`src/rtl/mc_ctrl_if.sv`:
```
// Control-unit bundle: IR fields, ALU flag and memory handshake in,
// datapath control fields and status strobes out.
interface mc_ctrl_if;
    logic [5:0] Op;
    logic [5:0] Funct;
    logic       Zero;
    logic       mem_ready;
    logic [3:0] ALUOp;
    logic       ALUSrcA;
    logic [1:0] ALUSrcB;
    logic       ExtOp;
    logic [1:0] RegDst;
    logic [1:0] WDSel;
    logic [1:0] NPCSel;
    logic       PCWrite;
    logic       IRWrite;
    logic       RegWrite;
    logic       mem_re;
    logic       mem_we;
    logic       retire;
    logic       illegal;
    logic [3:0] state;

    modport master (
        input  Op, Funct, Zero, mem_ready,
        output ALUOp, ALUSrcA, ALUSrcB, ExtOp, RegDst, WDSel, NPCSel,
               PCWrite, IRWrite, RegWrite, mem_re, mem_we, retire, illegal, state
    );

    modport slave (
        output Op, Funct, Zero, mem_ready,
        input  ALUOp, ALUSrcA, ALUSrcB, ExtOp, RegDst, WDSel, NPCSel,
               PCWrite, IRWrite, RegWrite, mem_re, mem_we, retire, illegal, state
    );
endinterface

```
`src/rtl/mc_ctrl.sv`:
```
// Multi-cycle MIPS control unit: sequences fetch/decode/execute/memory/writeback
// and decodes datapath control from the current state and IR fields.
module mc_ctrl #(
    parameter bit FETCH_ONLY_RETRY = 1'b1
) (
    input  logic        clk,
    input  logic        reset,
    mc_ctrl_if.master   bus
);

    typedef enum logic [3:0] {
        S_FETCH    = 4'd0,
        S_DECODE   = 4'd1,
        S_EXEC_R   = 4'd2,
        S_EXEC_ORI = 4'd3,
        S_MEMADR   = 4'd4,
        S_MEMRD    = 4'd5,
        S_MEMWB    = 4'd6,
        S_MEMWR    = 4'd7,
        S_WB       = 4'd8,
        S_BRANCH   = 4'd9,
        S_JUMP     = 4'd10,
        S_JR       = 4'd11
    } state_t;

    localparam logic [5:0] OP_RTYPE = 6'b000000;
    localparam logic [5:0] OP_ORI   = 6'b001101;
    localparam logic [5:0] OP_LUI   = 6'b001111;
    localparam logic [5:0] OP_LW    = 6'b100011;
    localparam logic [5:0] OP_SW    = 6'b101011;
    localparam logic [5:0] OP_BEQ   = 6'b000100;
    localparam logic [5:0] OP_J     = 6'b000010;
    localparam logic [5:0] OP_JAL   = 6'b000011;

    localparam logic [5:0] FN_ADDU  = 6'b100001;
    localparam logic [5:0] FN_SUBU  = 6'b100011;
    localparam logic [5:0] FN_AND   = 6'b100100;
    localparam logic [5:0] FN_OR    = 6'b100101;
    localparam logic [5:0] FN_XOR   = 6'b100110;
    localparam logic [5:0] FN_JR    = 6'b001000;

    localparam logic [3:0] ALU_AND = 4'b0000;
    localparam logic [3:0] ALU_OR  = 4'b0001;
    localparam logic [3:0] ALU_ADD = 4'b0010;
    localparam logic [3:0] ALU_SUB = 4'b0011;
    localparam logic [3:0] ALU_XOR = 4'b0101;

    state_t state_q;
    state_t state_d;
    logic   fetch_issued;

    function automatic logic is_r_alu(input logic [5:0] fn);
        return (fn == FN_ADDU) || (fn == FN_SUBU) || (fn == FN_AND) ||
               (fn == FN_OR)   || (fn == FN_XOR);
    endfunction

    function automatic logic [3:0] alu_of_funct(input logic [5:0] fn);
        case (fn)
            FN_SUBU: return ALU_SUB;
            FN_AND:  return ALU_AND;
            FN_OR:   return ALU_OR;
            FN_XOR:  return ALU_XOR;
            default: return ALU_ADD;
        endcase
    endfunction

    function automatic state_t decode_next(input logic [5:0] op, input logic [5:0] fn);
        case (op)
            OP_RTYPE: begin
                if (is_r_alu(fn))     return S_EXEC_R;
                else if (fn == FN_JR) return S_JR;
                else                  return S_FETCH;
            end
            OP_ORI:          return S_EXEC_ORI;
            OP_LUI:          return S_WB;
            OP_LW, OP_SW:    return S_MEMADR;
            OP_BEQ:          return S_BRANCH;
            OP_J, OP_JAL:    return S_JUMP;
            default:         return S_FETCH;
        endcase
    endfunction

    // State register; fetch_issued remembers that the single read pulse went out.
    always_ff @(posedge clk) begin
        if (reset) begin
            state_q      <= S_FETCH;
            fetch_issued <= 1'b0;
        end else begin
            state_q      <= state_d;
            fetch_issued <= (state_q == S_FETCH) && !bus.mem_ready;
        end
    end

    always_comb begin
        state_d = state_q;
        case (state_q)
            S_FETCH:    state_d = bus.mem_ready ? S_DECODE : S_FETCH;
            S_DECODE:   state_d = decode_next(bus.Op, bus.Funct);
            S_EXEC_R:   state_d = S_WB;
            S_EXEC_ORI: state_d = S_WB;
            S_MEMADR:   state_d = (bus.Op == OP_LW) ? S_MEMRD : S_MEMWR;
            S_MEMRD:    state_d = bus.mem_ready ? S_MEMWB : S_MEMRD;
            S_MEMWR:    state_d = bus.mem_ready ? S_FETCH : S_MEMWR;
            default:    state_d = S_FETCH;
        endcase
    end

    always_comb begin
        bus.ALUOp    = ALU_ADD;
        bus.ALUSrcA  = 1'b0;
        bus.ALUSrcB  = 2'd0;
        bus.ExtOp    = 1'b0;
        bus.RegDst   = 2'd0;
        bus.WDSel    = 2'd0;
        bus.NPCSel   = 2'd0;
        bus.PCWrite  = 1'b0;
        bus.IRWrite  = 1'b0;
        bus.RegWrite = 1'b0;
        bus.mem_re   = 1'b0;
        bus.mem_we   = 1'b0;
        bus.retire   = 1'b0;
        bus.illegal  = 1'b0;
        case (state_q)
            S_FETCH: begin
                bus.mem_re  = FETCH_ONLY_RETRY ? 1'b1 : !fetch_issued;
                bus.ALUSrcB = 2'd1;
                bus.IRWrite = bus.mem_ready;
                bus.PCWrite = bus.mem_ready;
            end
            // PC already holds PC+4, so PC + (sext(imm)<<2) is the branch target.
            S_DECODE: begin
                bus.ALUSrcB = 2'd3;
                bus.ExtOp   = 1'b1;
                bus.illegal = (decode_next(bus.Op, bus.Funct) == S_FETCH);
            end
            S_EXEC_R: begin
                bus.ALUSrcA = 1'b1;
                bus.ALUOp   = alu_of_funct(bus.Funct);
            end
            S_EXEC_ORI: begin
                bus.ALUSrcA = 1'b1;
                bus.ALUSrcB = 2'd2;
                bus.ALUOp   = ALU_OR;
            end
            S_WB: begin
                bus.RegWrite = 1'b1;
                bus.retire   = 1'b1;
                if (bus.Op == OP_RTYPE)    bus.RegDst = 2'd1;
                else if (bus.Op == OP_LUI) bus.WDSel  = 2'd2;
            end
            S_MEMADR: begin
                bus.ALUSrcA = 1'b1;
                bus.ALUSrcB = 2'd2;
                bus.ExtOp   = 1'b1;
            end
            S_MEMRD: bus.mem_re = 1'b1;
            S_MEMWB: begin
                bus.RegWrite = 1'b1;
                bus.WDSel    = 2'd1;
                bus.retire   = 1'b1;
            end
            S_MEMWR: begin
                bus.mem_we = 1'b1;
                bus.retire = bus.mem_ready;
            end
            S_BRANCH: begin
                bus.ALUSrcA = 1'b1;
                bus.ALUOp   = ALU_SUB;
                bus.NPCSel  = 2'd1;
                bus.PCWrite = bus.Zero;
                bus.retire  = 1'b1;
            end
            S_JUMP: begin
                bus.NPCSel  = 2'd2;
                bus.PCWrite = 1'b1;
                bus.retire  = 1'b1;
                if (bus.Op == OP_JAL) begin
                    bus.RegWrite = 1'b1;
                    bus.RegDst   = 2'd2;
                    bus.WDSel    = 2'd3;
                end
            end
            S_JR: begin
                bus.NPCSel  = 2'd3;
                bus.PCWrite = 1'b1;
                bus.retire  = 1'b1;
            end
            default: ;
        endcase
        // Reset abandons the current instruction: no side effects this cycle.
        if (reset) begin
            bus.PCWrite  = 1'b0;
            bus.IRWrite  = 1'b0;
            bus.RegWrite = 1'b0;
            bus.mem_re   = 1'b0;
            bus.mem_we   = 1'b0;
            bus.retire   = 1'b0;
            bus.illegal  = 1'b0;
        end
    end

    assign bus.state = state_q;

endmodule
```
`src/flat_wrapper.sv`:
```
// flat-port wrapper written by rule: the top's interface ports become plain ports
module mc_ctrl_flat 
#(
    parameter bit FETCH_ONLY_RETRY = 1'b1
)
  (clk, reset, bus_Op, bus_Funct, bus_Zero, bus_mem_ready, bus_ALUOp, bus_ALUSrcA, bus_ALUSrcB, bus_ExtOp, bus_RegDst, bus_WDSel, bus_NPCSel, bus_PCWrite, bus_IRWrite, bus_RegWrite, bus_mem_re, bus_mem_we, bus_retire, bus_illegal, bus_state);
  mc_ctrl_if bus_i ();
  input  logic clk;
  input  logic reset;
  input wire logic [$bits(bus_i.Op)-1:0] bus_Op;
  input wire logic [$bits(bus_i.Funct)-1:0] bus_Funct;
  input wire logic [$bits(bus_i.Zero)-1:0] bus_Zero;
  input wire logic [$bits(bus_i.mem_ready)-1:0] bus_mem_ready;
  output wire logic [$bits(bus_i.ALUOp)-1:0] bus_ALUOp;
  output wire logic [$bits(bus_i.ALUSrcA)-1:0] bus_ALUSrcA;
  output wire logic [$bits(bus_i.ALUSrcB)-1:0] bus_ALUSrcB;
  output wire logic [$bits(bus_i.ExtOp)-1:0] bus_ExtOp;
  output wire logic [$bits(bus_i.RegDst)-1:0] bus_RegDst;
  output wire logic [$bits(bus_i.WDSel)-1:0] bus_WDSel;
  output wire logic [$bits(bus_i.NPCSel)-1:0] bus_NPCSel;
  output wire logic [$bits(bus_i.PCWrite)-1:0] bus_PCWrite;
  output wire logic [$bits(bus_i.IRWrite)-1:0] bus_IRWrite;
  output wire logic [$bits(bus_i.RegWrite)-1:0] bus_RegWrite;
  output wire logic [$bits(bus_i.mem_re)-1:0] bus_mem_re;
  output wire logic [$bits(bus_i.mem_we)-1:0] bus_mem_we;
  output wire logic [$bits(bus_i.retire)-1:0] bus_retire;
  output wire logic [$bits(bus_i.illegal)-1:0] bus_illegal;
  output wire logic [$bits(bus_i.state)-1:0] bus_state;
  assign bus_i.Op = bus_Op;
  assign bus_i.Funct = bus_Funct;
  assign bus_i.Zero = bus_Zero;
  assign bus_i.mem_ready = bus_mem_ready;
  assign bus_ALUOp = bus_i.ALUOp;
  assign bus_ALUSrcA = bus_i.ALUSrcA;
  assign bus_ALUSrcB = bus_i.ALUSrcB;
  assign bus_ExtOp = bus_i.ExtOp;
  assign bus_RegDst = bus_i.RegDst;
  assign bus_WDSel = bus_i.WDSel;
  assign bus_NPCSel = bus_i.NPCSel;
  assign bus_PCWrite = bus_i.PCWrite;
  assign bus_IRWrite = bus_i.IRWrite;
  assign bus_RegWrite = bus_i.RegWrite;
  assign bus_mem_re = bus_i.mem_re;
  assign bus_mem_we = bus_i.mem_we;
  assign bus_retire = bus_i.retire;
  assign bus_illegal = bus_i.illegal;
  assign bus_state = bus_i.state;
  mc_ctrl #(.FETCH_ONLY_RETRY(FETCH_ONLY_RETRY)) u_core (.clk(clk), .reset(reset), .bus(bus_i));
endmodule
```
`config.mk`:
```
export PLATFORM = ihp-sg13g2
export DESIGN_NAME = mc_ctrl_flat
export DESIGN_NICKNAME = d
export VERILOG_FILES = /design/src/rtl/mc_ctrl_if.sv /design/src/rtl/mc_ctrl.sv /design/src/flat_wrapper.sv
export SDC_FILE = /design/constraint.sdc
export NUM_CORES = 1
export LEC_CHECK = 0
export BUFFER_PORTS_ARGS = -buffer_cell sg13g2_buf_1
export CAP_MARGIN = 10
export CORE_MARGIN = 17
export CORE_UTILIZATION = 35
export CTS_CLUSTER_SIZE = 8
export DETAILED_ROUTE_END_ITERATION = 16
export MAX_ROUTING_LAYER = Metal4
export SLEW_MARGIN = 20
export SYNTH_ARGS = -nofsm -noshare
export SYNTH_HDL_FRONTEND = slang
export SYNTH_SLANG_ARGS = --single-unit
```
`constraint.sdc`:
```
create_clock -name clk -period 1.28 [get_ports clk]
set_input_delay 0.256 -clock clk [delete_from_list [all_inputs] [get_ports clk]]
set_output_delay 0.256 -clock clk [all_outputs]
set_load 0.1 [all_outputs]
```
`ihp-sg13g2_excerpts/config.mk`:
```
# From ihp-sg13g2/config.mk (excerpt)
# The design's config.mk overrides what is set with ?=.
export DONT_USE_CELLS += \
sg13g2_lgcp_1 \
sg13g2_sighold \
sg13g2_slgcp_1 \
sg13g2_dfrbp_2
export MIN_ROUTING_LAYER    ?= Metal2
export MAX_ROUTING_LAYER    ?= Metal5
```
`ihp-sg13g2_excerpts/tech.lef`:
```
# From ihp-sg13g2/lef/sg13g2_tech.lef (excerpt)
LAYER Metal2
  TYPE ROUTING ;
  DIRECTION VERTICAL ;
  PITCH 0.48 ;
  WIDTH 0.20 ;
END Metal2
LAYER Metal3
  TYPE ROUTING ;
  DIRECTION HORIZONTAL ;
  PITCH 0.42 ;
  WIDTH 0.20 ;
END Metal3
LAYER Metal4
  TYPE ROUTING ;
  DIRECTION VERTICAL ;
  PITCH 0.48 ;
  WIDTH 0.20 ;
END Metal4
LAYER Metal5
  TYPE ROUTING ;
  DIRECTION HORIZONTAL ;
  PITCH 0.42 ;
  WIDTH 0.20 ;
END Metal5
# From ihp-sg13g2/lef/sg13g2_stdcell.lef (excerpt)
SITE CoreSite
  CLASS CORE ;
  SIZE 0.48 BY 3.78 ;
END CoreSite
```
`ihp-sg13g2_excerpts/setRC.tcl`:
```
# From ihp-sg13g2/setRC.tcl (excerpt)
# Resistance in kohm and capacitance in pF, per um of wire. Final timing uses extracted values instead.
set_layer_rc -layer Metal2 -resistance 2.53519E-03 -capacitance 1.69121E-04
set_layer_rc -layer Metal3 -resistance 1.54329E-03 -capacitance 1.82832E-04
set_layer_rc -layer Metal4 -resistance 6.31424E-04 -capacitance 1.66454E-04
set_layer_rc -layer Metal5 -resistance 6.84051E-04 -capacitance 8.57431E-05
set_wire_rc -signal -resistance 2.07259E-03 -capacitance 1.73072E-04
set_wire_rc -clock -resistance 2.48603E-03 -capacitance 1.44812E-04
```
`ihp-sg13g2_excerpts/cells.lib`:
```
/* Excerpt of the cell library that the flow read, with its values unchanged. Cells: for some kinds
   of gate, the type with the most total area after synthesis of run 1. Some cells of the worst
   setup path after synthesis of run 1 are included. Delay tables are given for some arcs of that
   path, cut to the rows and columns near its slews and loads. The other tables are samples, cut to
   their first index points. Other cells, attributes and tables are omitted. */
/* ihp-sg13g2/lib/sg13g2_stdcell_typ_1p20V_25C.lib */
library (sg13g2_stdcell_typ_1p20V_25C) {
  delay_model : table_lookup;
  capacitive_load_unit (1,pf);
  leakage_power_unit : "1pW";
  time_unit : "1ns";
  voltage_unit : "1V";
  nom_temperature : 25;
  nom_voltage : 1.2;
  operating_conditions (sg13g2_stdcell_typ_1p20V_25C) {
    process : 1;
    temperature : 25;
    voltage : 1.2;
  }
  lu_table_template (TIMING_DELAY_7x7ds1) {
    variable_1 : input_net_transition;
    variable_2 : total_output_net_capacitance;
  }
  power_lut_template (passive_POWER_7x1ds1) {
    variable_1 : input_transition_time;
  }
  cell (sg13g2_a21oi_1) {
    area : 9.072;
    cell_leakage_power : 114.477;
    pin (Y) {
      direction : "output";
      function : "!((A1*A2)+B1)";
      max_capacitance : 0.3;
    }
    pin (A1) {
      direction : "input";
      capacitance : 0.00301392;
    }
    pin (A2) {
      direction : "input";
      capacitance : 0.00304949;
    }
    pin (B1) {
      direction : "input";
      capacitance : 0.00287829;
    }
  }
  cell (sg13g2_and2_1) {
    area : 9.072;
    pin (X) {
      direction : "output";
      function : "(A*B)";
      max_capacitance : 0.3;
      timing () {
        related_pin : "A";
        timing_sense : positive_unate;
        timing_type : combinational;
        cell_rise (TIMING_DELAY_7x7ds1) {
          index_1 ("0.0186, 0.0966, 0.174, 0.3294");
          index_2 ("0.001, 0.0234");
          values ( \
            "0.0662975, 0.135082", \
            "0.0984872, 0.168245", \
            "0.119611, 0.190195", \
            "0.149466, 0.222967" \
          );
        }
      }
    }
    pin (A) {
      direction : "input";
      capacitance : 0.00254256;
    }
    pin (B) {
      direction : "input";
      capacitance : 0.00253612;
    }
  }
  cell (sg13g2_dfrbpq_1) {
    area : 48.9888;
    cell_leakage_power : 510.516;
    pin (Q) {
      direction : "output";
      function : "IQ";
      max_capacitance : 0.3;
      timing () {
        related_pin : "CLK";
        timing_sense : non_unate;
        timing_type : rising_edge;
        cell_rise (TIMING_DELAY_7x7ds1) {
          index_1 ("0.0186, 0.0966, 0.174");
          index_2 ("0.0648, 0.108, 0.18, 0.3");
          values ( \
            "0.336742, 0.456284, 0.655461, 0.98727", \
            "0.374646, 0.494267, 0.693571, 1.02603", \
            "0.400172, 0.519756, 0.718981, 1.05283" \
          );
        }
      }
    }
    pin (CLK) {
      direction : "input";
      capacitance : 0.00276968;
      internal_power () {
        rise_power (passive_POWER_7x1ds1) {
          index_1 ("0.0186, 0.0966");
          values ( \
            "0.0110468, 0.0106605" \
          );
        }
      }
    }
    pin (D) {
      direction : "input";
      capacitance : 0.00141962;
    }
    pin (RESET_B) {
      direction : "input";
      capacitance : 0.00508666;
    }
    ff (IQ,IQN) {
      clear : "RESET_B'";
      clocked_on : "CLK";
      next_state : "D";
    }
  }
  cell (sg13g2_nand2_1) {
    area : 7.2576;
    pin (Y) {
      direction : "output";
      function : "!(A*B)";
      max_capacitance : 0.3;
      timing () {
        related_pin : "B";
        timing_sense : negative_unate;
        timing_type : combinational;
        cell_fall (TIMING_DELAY_7x7ds1) {
          index_1 ("0.0186, 0.0966, 0.174");
          index_2 ("0.001, 0.0234");
          values ( \
            "0.0350609, 0.128175", \
            "0.0596944, 0.16506", \
            "0.0739712, 0.196359" \
          );
        }
      }
    }
    pin (A) {
      direction : "input";
      capacitance : 0.00288593;
    }
    pin (B) {
      direction : "input";
      capacitance : 0.00297812;
    }
  }
  cell (sg13g2_nor2_1) {
    area : 7.2576;
    cell_leakage_power : 82.9235;
    pin (Y) {
      direction : "output";
      function : "!(A+B)";
      max_capacitance : 0.3;
    }
    pin (A) {
      direction : "input";
      capacitance : 0.00304068;
    }
    pin (B) {
      direction : "input";
      capacitance : 0.00291906;
    }
  }
  cell (sg13g2_nor2b_1) {
    area : 9.072;
    pin (Y) {
      direction : "output";
      function : "!(A+!B_N)";
      max_capacitance : 0.3;
      timing () {
        related_pin : "B_N";
        timing_sense : positive_unate;
        timing_type : combinational;
        cell_rise (TIMING_DELAY_7x7ds1) {
          index_1 ("0.174, 0.3294, 0.6408");
          index_2 ("0.001, 0.0234, 0.039");
          values ( \
            "0.126989, 0.258726, 0.348764", \
            "0.15766, 0.290193, 0.380441", \
            "0.199678, 0.335331, 0.425212" \
          );
        }
      }
    }
    pin (A) {
      direction : "input";
      capacitance : 0.00292348;
    }
    pin (B_N) {
      direction : "input";
      capacitance : 0.00226593;
    }
  }
  cell (sg13g2_nor4_1) {
    area : 10.8864;
    pin (Y) {
      direction : "output";
      function : "!(A+B+C+D)";
      max_capacitance : 0.3;
      timing () {
        related_pin : "A";
        timing_sense : negative_unate;
        timing_type : combinational;
        cell_rise (TIMING_DELAY_7x7ds1) {
          index_1 ("0.0186, 0.0966");
          index_2 ("0.039, 0.0648, 0.108");
          values ( \
            "0.56597, 0.868755, 1.37557", \
            "0.592505, 0.895954, 1.40331" \
          );
        }
      }
    }
    pin (A) {
      direction : "input";
      capacitance : 0.00298675;
    }
    pin (B) {
      direction : "input";
      capacitance : 0.003003;
    }
    pin (C) {
      direction : "input";
      capacitance : 0.00297233;
    }
    pin (D) {
      direction : "input";
      capacitance : 0.00283259;
    }
  }
}
```
# [Cells and area after synthesis of run 1, for the excerpt's cell types]
[synth_cell_usage] cell="dfrbpq_1" n=4 area_um2=196.0
[synth_cell_usage] cell="nor2_1" n=16 area_um2=116.1
[synth_cell_usage] cell="a21oi_1" n=11 area_um2=99.8
[synth_cell_usage] cell="nor4_1" n=9 area_um2=98.0
[synth_cell_usage] cell="nand2_1" n=11 area_um2=79.8
[synth_cell_usage] cell="and2_1" n=5 area_um2=45.4
[synth_cell_usage] cell="nor2b_1" n=3 area_um2=27.2
[synth_cell_usage] cell="types not in the excerpt (28)" n=71 area_um2=767.5
[synth_cell_usage] cell="all cells" n=130 area_um2=1429.7

# [Slew, load and delay along the worst setup path after synthesis of run 1]
# OpenSTA, ideal clock, no wires.
[synth_launch] path_kind="register -> output" launch_clock_arrival_ns=0.0000
[synth_path_arcs] cell="dfrbpq_1" arc="CLK to Q" edge_in_out="rise to rise" input_transition_ns=0.0000 fanout=5 load_pF=0.1102 arc_delay_ns=0.4532
[synth_path_arcs] cell="nor2b_1" arc="B_N to Y" edge_in_out="rise to rise" input_transition_ns=0.4509 fanout=4 load_pF=0.0118 arc_delay_ns=0.2388
[synth_path_arcs] cell="and2_1" arc="A to X" edge_in_out="rise to rise" input_transition_ns=0.1648 fanout=2 load_pF=0.0062 arc_delay_ns=0.1335
[synth_path_arcs] cell="nand2_1" arc="B to Y" edge_in_out="rise to fall" input_transition_ns=0.0435 fanout=1 load_pF=0.0030 arc_delay_ns=0.0517
[synth_path_arcs] cell="nor4_1" arc="A to Y" edge_in_out="fall to rise" input_transition_ns=0.0343 fanout=1 load_pF=0.1000 arc_delay_ns=1.2873
[synth_capture] t_arrival_ns=2.1644 t_required_ns=1.0240 path_slack_ns=-1.1404

==> impl_metrics.py, run 1 <==
metrics = {
    "setup_path": {
        "worstPathRequired_ns": 1.02,
        "reg2regPathDepth": 5,
        "endpoint_kind": "output pin",
        "startpoint_type": "flop",
        "cp.arrival_ns": 1.00,
        "reg2reg_from": "u_core.bus.state[0]",
        "reg2reg_slack_ns": 0.37,
        "path_max_fanout": 6,
        "r2r_end": "u_core.bus.state[0]",
        "path_class": "reg2out",
    },
    "logic_synthesis": {
        "synth_area_mm2": 0.00143,
        "postSynthAreaPerCell_um2": 11.0,
        "ys_seq_area_frac": 0.137,
        "synth_top_area_cell": "dfrbpq_1",
        "synth_top_area_frac": 0.137,
        "synthCells": 130,
        "netlist_top_cells_area": "dfrbpq_1 (14%), nor2_1 (8.1%), a21oi_1 (7.0%)",
        "yosysWarnings": 1,
        "ys_ff_latch": 4,
        "synth_cell_types": 35,
    },
    "min_path": {
        "holdPathEnd": "u_core.bus.state[2]",
        "min_path_type": "in2reg",
        "worstHoldStart": "bus_Op[5]",
        "hold_depth": 4,
    },
    "cts": {
        "clk_latency_ns": 0.14,
        "cts.hold.buffers_added": 0,
        "clock_sinks": 4,
        "cts_tree": "done",
        "clock_path_buffers": 2,
        "clk_pin_slew_ns": 0.03,
        "htreeDepth": 1,
        "cts_root_buffer": "buf_2",
        "cts_buffers": 3,
    },
    "placed_design": {
        "place_ws_ns": -0.0186,
        "detailed_place_hpwl_um": 3790,
        "portBuffers": 39,
        "routabilityCongestion": 0.595,
    },
    "power_and_ir_drop": {
        "leakage_nw": 102,
        "power_density_mw_per_mm2": 190,
        "total_power_uw": 485,
        "ir_drop_uv": 1770,
    },
    "layout": {
        "fillers": 212,
        "final_core_util": 0.667,
        "final_common_cell": "buf_1",
        "multi_input_area_mm2": 0.00120,
        "fin_nets": 230,
        "regArea_um2": 203,
        "final_cell_mix": "buf_1 (43), buf_8 (22), buf_2 (16), nor2_1 (12), nand2_1 (9)",
        "drive_above_1_share": 0.349,
        "synthToLayoutAreaGrowth_pct": 78.7,
        "antennaDiodeCount": 0,
        "largest_reg_flops": 4,
    },
    "run": {
        "maxCapViolCount": 0,
    },
    "die": {
        "core_area_mm2": 0.00383,
        "rows": 16,
        "start_util": 0.373,
        "die_x_um": 97.9,
        "taps": 0,
        "die-area_mm2": 0.00959,
        "ios": 41,
        "die_h_um": 97.9,
    },
    "detailed_routing": {
        "via_count": 1243,
        "drc": 0,
        "drtAntennaViolNets": 0,
        "drt_wl_total_um": 4760,
        "drtIter0Drc": 214,
        "vias_per_cell": 5.86,
        "first_pass_iters": 4,
        "wire_per_inst_um": 22.4,
    },
    "global_route": {
        "grt_max_degree": 8,
        "grt_pass1_vias": 1228,
        "groute.usage.overall": 0.0960,
        "grt_pass1_wl_um": 7390,
        "grt_antenna_before_repair": 0,
        "grt-ovfl-total": 0,
    },
    "timing": {
        "slew-limit-headroom": 0.833,
        "finalCritPeriodShare": 0.983,
        "slew_viol_final": 0,
        "setup_ws_ns": 0.0221,
        "hold_viol": 0,
        "fmax_ghz": 0.795,
        "fin_crit_ns": 1.26,
        "skew_ns": 0.00164,
        "drv_fanout": 0,
        "worst_hold_slack_ns": 0.438,
        "tightestPinTransition_ns": 0.418,
        "final-setup-viol-count": 0,
        "rsz0062_at_grt": "true",
    },
    "status": {
        "status": "completed",
    },
}
Yosys cell counts:
cell type	count
nor2_1	16
a21oi_1	11
nand2_1	11
inv_1	9
nor4_1	9
o21ai_1	7
nand2b_1	6
and2_1	5
nand3_1	5
nand4_1	5
a21o_1	4
and3_1	4
dfrbpq_1	4
nor3_1	4
or2_1	4
nor2b_1	3
buf_2	2
mux2_1	2
nor2_2	2
xor2_1	2
a221oi_1	1
a22oi_1	1
and4_1	1
buf_1	1
buf_16	1
buf_4	1
inv_2	1
nand2b_2	1
nand3b_1	1
nor3_2	1
nor4_2	1
or3_1	1
or4_1	1
tiehi	1
tielo	1
power by group:
part,internal (mW),total [mW],switching [mW]
Clock,0.0456,0.0764,0.0307
Sequential,0.174,0.176,0.00232
Combinational,0.0933,0.233,0.139
Total,0.312,0.485,0.172
per-stage QoR:
stage / area, um^2 / cells / setup TNS, ns
final: 2550 / 212 / 0
after global routing: 2550 / 212 / -0.379
after CTS: 2360 / 202 / 0
after detailed placement: 2260 / 190 / -0.0219
after global placement: 2260 / 190 / 0
after floorplan: 1590 / 133 / -3.81
how the worst max path moves through the flow:
stage,from,to,slack (ns),cells after the start
floorplan,u_core.bus.state[2],bus_WDSel[1],-0.48,4
CTS,u_core.bus.state[2],bus_WDSel[1],0.003,6
global placement,bus_Funct[0],bus_illegal,0.04,6
detailed placement,bus_Op[2],bus_illegal,-0.02,6
finish,u_core.bus.state[2],bus_WDSel[1],0.02,6
global route,u_core.bus.state[2],bus_WDSel[1],-0.07,6
logic make-up after synthesis:
family,share of synthesized area
xor+xnor,0.0203
other cells,0.0102
flops,0.137
mux,0.0254
compound gates,0.167
simple gates,0.541
buf+inv,0.0990
what timing repair did:
item	CTS	global route
pin swaps	2	14
setup endpoints to repair	4	12
setup buffers	9	10
gates resized for setup	4	25
cell type report:
type                            instances  share of cell area
Multi-Input combinational cell        109               0.469
Timing Repair Buffer                   81               0.401
Sequential cell                         4              0.0795
Inverter                               10              0.0256
Tie cell                                5              0.0142
Clock buffer                            3              0.0107
layer usage:
metal / track usage / routed length (um)
Metal5: - / 0
Metal4: 0.00209 / 225
Metal3: 0.0976 / 1920
Metal2: 0.188 / 2620
worst max-delay path, cell delays in order (launching register included):
cell and delay (ns):
dfrbpq_2 0.21, nand2b_2 0.14, nor2_2 0.06, nand4_1 0.08, buf_2 0.12, o21ai_1 0.09
buf_8 0.16
(Power assumes the default switching activity.)
==> run 2, diff against run 1 <==
Settings changed: MAX_ROUTING_LAYER Metal4 to default, SLEW_MARGIN 20 to default.
==> run 2 against run 1 <==
Compared with the run above:
- clock skew barely moved
- largest power group unchanged
- die area did not move
- combinational power barely moved
- via count rose by 1.7%
- highest routed layer is now Metal5
- largest cell class unchanged
==> impl_metrics.py, run 2 (synthesis results as in run 1) <==
metrics = {
    "setup_path": {
        "r2r_end": "u_core.bus.state[0]",
        "cp.arrival_ns": 1.02,
        "reg2regPathDepth": 5,
        "path_max_fanout": 4,
        "startpoint": "bus_Op[4]",
        "endpoint": "bus_WDSel[1]",
        "path_class": "in2out",
        "reg2reg_from": "u_core.bus.state[0]",
        "endpoint_kind": "output pin",
        "startpoint_type": "input pin",
        "reg2reg_slack_ns": 0.34,
        "worstPathRequired_ns": 1.02,
    },
    "layout": {
        "antennaDiodeCount": 0,
        "fillers": 210,
        "largest_reg_flops": 4,
        "final_cell_mix": "buf_1 (43), buf_8 (22), buf_2 (16), nor2_1 (11), nand2_1 (9)",
        "synthToLayoutAreaGrowth_pct": 78.9,
        "fin_nets": 230,
        "fin_area_mm2": 0.00256,
        "stdcell_count": 212,
        "drive_above_1_share": 0.354,
        "final_common_cell": "buf_1",
    },
    "detailed_routing": {
        "drtAntennaViolNets": 0,
        "via_count": 1264,
        "drtIter0Drc": 226,
        "vias_per_cell": 5.96,
        "drt_wl_total_um": 4850,
        "first_pass_iters": 4,
        "wire_per_inst_um": 22.9,
        "drc": 0,
    },
    "timing": {
        "hold_viol": 0,
        "worst_hold_slack_ns": 0.433,
        "fin_crit_ns": 1.28,
        "rsz0062_at_grt": "true",
        "final-setup-viol-count": 0,
        "skew_ns": 0.00175,
        "fmax_ghz": 0.783,
        "fin_setup_tns_ns": 0,
        "tightestPinTransition_ns": 0.418,
        "setup_ws_ns": 0.00225,
        "finalCritPeriodShare": 0.998,
        "slew_viol_final": 0,
        "slew-limit-headroom": 0.833,
        "drv_fanout": 0,
    },
    "global_route": {
        "grt-ovfl-total": 0,
        "groute.usage.overall": 0.0690,
        "grt_pass1_vias": 1221,
        "grt_pass1_wl_um": 7400,
        "grt_max_degree": 8,
        "grt_antenna_before_repair": 0,
    },
    "cts": {
        "cts_tree": "done",
        "clk_pin_slew_ns": 0.03,
        "clock_path_buffers": 2,
        "cts.hold.buffers_added": 0,
        "cts_root_buffer": "buf_2",
        "clock_sinks": 4,
        "htreeDepth": 1,
        "clk_latency_ns": 0.14,
        "cts_buffers": 3,
    },
    "power_and_ir_drop": {
        "pwr-share-clk": 0.159,
        "ir_drop_uv": 1680,
        "pwr-share-comb": 0.480,
        "switching_share": 0.358,
        "p_sw_uw": 174,
        "p_seq_frac": 0.361,
        "leakage_nw": 102,
        "power_density_mw_per_mm2": 190,
        "internal_power_uw": 313,
    },
    "placed_design": {
        "routabilityCongestion": 0.479,
        "detailed_place_hpwl_um": 3790,
        "place_ws_ns": -0.0186,
        "portBuffers": 39,
        "placed_cells": 190,
        "post_dp_cell_area_mm2": 0.00226,
    },
    "die": {
        "rows": 16,
        "core_area_mm2": 0.00383,
        "die_h_um": 97.9,
        "taps": 0,
        "ios": 41,
        "start_util": 0.373,
        "die-area_mm2": 0.00959,
        "die_x_um": 97.9,
    },
    "min_path": {
        "hold_depth": 4,
        "worstHoldStart": "bus_Op[5]",
        "min_path_type": "in2reg",
    },
    "run": {
        "maxCapViolCount": 0,
    },
    "status": {
        "status": "completed",
    },
}
## run 2: changes by cell type in the layout (fill, tap and decap cells not counted)
cell / previous run / this run
nor2_1: 12 / 11
nor2_2: 6 / 7
## run 2: timing repair
item	CTS	global route
resized for setup	4	26
pin swaps	2	14
setup endpoints to repair	4	12
setup buffers	9	10
## run 2: power by group through the flow
stage,sequential (mW),clock (mW),combinational [mW]
after floorplan,0.186,0,0.117
after global placement,0.178,0,0.196
after detailed placement,0.178,0,0.201
after CTS,0.176,0.0782,0.209
after global routing,0.176,0.0867,0.248
final,0.176,0.0774,0.234
## run 2: worst min path at each step
stage | endpoint | slack, ns
after global routing | u_core.bus.state[2] | 0.46
final | u_core.bus.state[2] | 0.43
after detailed placement | u_core.bus.state[3] | 0.42
after floorplan | u_core.bus.state[0] | 0.38
after CTS | u_core.bus.state[3] | 0.44
after global placement | u_core.bus.state[3] | 0.42
## run 2: critical path, stage by stage
cell and delay, ns:
buf_1 0.08, nor2_2 0.11, buf_1 0.15, nand2_1 0.08, o21ai_1 0.19, buf_8 0.16
## run 2: layer usage
layer,global-route usage,wire length (um),share of wire
Metal4,0.00209,272,0.056
Metal3,0.0979,1960,0.41
Metal2,0.188,2610,0.54
Metal5,0,2,0.00041
## run 2: cell type report
type,instances,area [um^2],area share
Tie cell,5,36.3,0.0142
Multi-Input combinational cell,109,1200,0.470
Timing Repair Buffer,81,1020,0.400
Clock buffer,3,27.2,0.0106
Inverter,10,65.3,0.0255
Sequential cell,4,203,0.0794
## run 2: per-stage QoR
step | total power [mW] | util
2_1_floorplan | 0.303 | -
3_3_place_gp | 0.374 | 0.589
3_5_place_dp | 0.380 | 0.589
4_1_cts | 0.463 | 0.615
5_1_grt | 0.511 | 0.668
6_report | 0.487 | 0.668
==> run 3, diff against run 2 <==
Settings changed: CTS_CLUSTER_DIAMETER from default to 80, GPL_TIMING_DRIVEN from default to 0.
==> run 3 against run 2 <==
Compared with the run above:
- the flow now finishes with violations (negative setup slack)
- largest cell class unchanged
- fmax decreased by 8.3%
- utilization increased by 3.5 points
- via count is 2.8% higher
- power rose by 3.0%
==> impl_metrics.py, run 3 (synthesis results as in run 1) <==
metrics = {
    "status": {
        "status": "finished with violations",
        "failed_checks": "negative setup slack",
    },
    "global_route": {
        "grt_max_degree": 9,
        "groute.usage.overall": 0.0740,
        "grt_antenna_before_repair": 0,
        "grt_pass1_vias": 1201,
        "grt_pass1_wl_um": 7850,
        "grt-ovfl-total": 0,
    },
    "setup_path": {
        "startpoint_type": "flop",
        "cp.arrival_ns": 1.40,
        "endpoint_kind": "flop",
        "crit_path_frequent_cell": "buf_1",
        "worstPathRequired_ns": 1.29,
        "cp_slowest_cell": "dfrbpq_2",
        "path_max_fanout": 6,
        "path_cells": "buf_8 > buf_16 > nor3_2 > buf_1 > buf_2 > buf_2 > buf_1 > buf_1 > buf_1 > buf_1 > nand4_1 > a21o_1 > nand3_1",
        "slowest_delay_ns": 0.19,
        "path_class": "reg2reg",
    },
    "cts": {
        "clock_path_buffers": 2,
        "clock_sinks": 4,
        "cts.hold.buffers_added": 0,
        "cts_tree": "done",
        "htreeDepth": 1,
        "clk_pin_slew_ns": 0.03,
        "cts_root_buffer": "buf_2",
        "clk_latency_ns": 0.13,
        "cts_buffers": 3,
    },
    "layout": {
        "fin_nets": 236,
        "drive_above_1_share": 0.367,
        "largest_reg_flops": 4,
        "final_common_cell": "buf_1",
        "final_core_util": 0.702,
        "multi_input_area_mm2": 0.00121,
        "regArea_um2": 203,
        "synthToLayoutAreaGrowth_pct": 88.2,
        "stdcell_count": 218,
        "fin_area_mm2": 0.00269,
        "antennaDiodeCount": 0,
        "fillers": 202,
        "final_cell_mix": "buf_1 (47), buf_8 (22), buf_2 (15), nor2_1 (12)",
    },
    "die": {
        "die-area_mm2": 0.00959,
        "die_x_um": 97.9,
        "core_area_mm2": 0.00383,
        "start_util": 0.373,
        "ios": 41,
        "rows": 16,
        "die_h_um": 97.9,
        "taps": 0,
    },
    "power_and_ir_drop": {
        "ir_drop_uv": 2210,
        "leakage_nw": 96.8,
        "power_density_mw_per_mm2": 186,
    },
    "timing": {
        "slew-limit-headroom": 0.833,
        "rsz0062_at_grt": "true",
        "slew_viol_final": 0,
        "fin_crit_ns": 1.39,
        "worst_hold_slack_ns": 0.464,
        "fmax_ghz": 0.717,
        "tightestPinTransition_ns": 0.418,
        "finalCritPeriodShare": 1.09,
        "hold_viol": 0,
        "final-setup-viol-count": 9,
        "setup_ws_ns": -0.114,
        "skew_ns": 0.00133,
        "drv_fanout": 0,
    },
    "placed_design": {
        "portBuffers": 39,
        "placed_cells": 178,
        "place_ws_ns": -0.507,
        "routabilityCongestion": 0.477,
        "post_dp_cell_area_mm2": 0.00191,
        "detailed_place_hpwl_um": 3590,
    },
    "detailed_routing": {
        "drtIter0Drc": 103,
        "drc": 0,
        "drt_wl_total_um": 5300,
        "first_pass_iters": 4,
        "wire_per_inst_um": 24.3,
        "via_count": 1299,
        "drtAntennaViolNets": 0,
        "vias_per_cell": 5.96,
    },
    "run": {
        "maxCapViolCount": 0,
    },
    "min_path": {
        "min_path_type": "in2reg",
    },
}
## run 3: cell types whose count changed in the layout (fill, tap and decap cells not counted), moves of 2 or more
cell,delta
buf_1,+4
nand2b_2,-2
a21oi_1,-2
nand2b_1,+2
nand2_1,-2
buf_16,+2
nand2_2,+2
a21oi_2,+2
## run 3: layout make-up
| type | instances | area share |
|---|---|---|
| tie cells | 5 | 0.0135 |
| repair buffers | 83 | 0.398 |
| multi-input cells | 109 | 0.450 |
| inverters | 10 | 0.0243 |
| plain buffers | 4 | 0.0290 |
| clock buffers | 3 | 0.0101 |
| flip-flops and latches | 4 | 0.0755 |
## run 3: layer usage
| layer | wire length, um | global-route usage |
|---|---|---|
| Metal2 | 2970 | 0.209 |
| Metal3 | 1990 | 0.101 |
| Metal4 | 350 | 0 |
| Metal5 | 0 | 0 |
## run 3: timing repair
item,in CTS,in global routing
resized for setup,72,21
endpoints found under the setup margin,20,20
endpoints found under the hold margin,0,0
pin swaps,13,17
gates cloned,0,0
setup buffers,29,11
## run 3: final timing paths
path / cells past startpoint / to / from / slack, ns
setup / recovery: 13 / u_core.bus.state[1] / u_core.bus.state[3] / -0.11
hold / removal: 4 / u_core.bus.state[0] / reset / 0.46
setup reg to reg: 13 / u_core.bus.state[1] / u_core.bus.state[3] / -0.11
hold reg to reg: 4 / u_core.bus.state[2] / u_core.bus.state[1] / 0.51
## run 3: stage by stage
stage | setup TNS, ns | total power [mW]
after floorplan | -3.81 | 0.303
after global placement | -1.89 | 0.345
final | -0.330 | 0.502
after CTS | -0.193 | 0.475
after detailed placement | -3.93 | 0.352
after global routing | -1.24 | 0.526
## run 3: critical path: cells and delay by family (launching register included)
kind | cells | cell delay (ns)
AO/OA/AOI/OAI | 1 | 0.15
buffers and inverters | 9 | 0.65
flip-flops | 1 | 0.19
AND/OR/NAND/NOR | 3 | 0.27
## run 3: report_power, final
part / internal, mW / switching (mW)
sequential: 0.174 / 0.00183
combinational: 0.104 / 0.147
clock: 0.0456 / 0.0293
total: 0.323 / 0.179
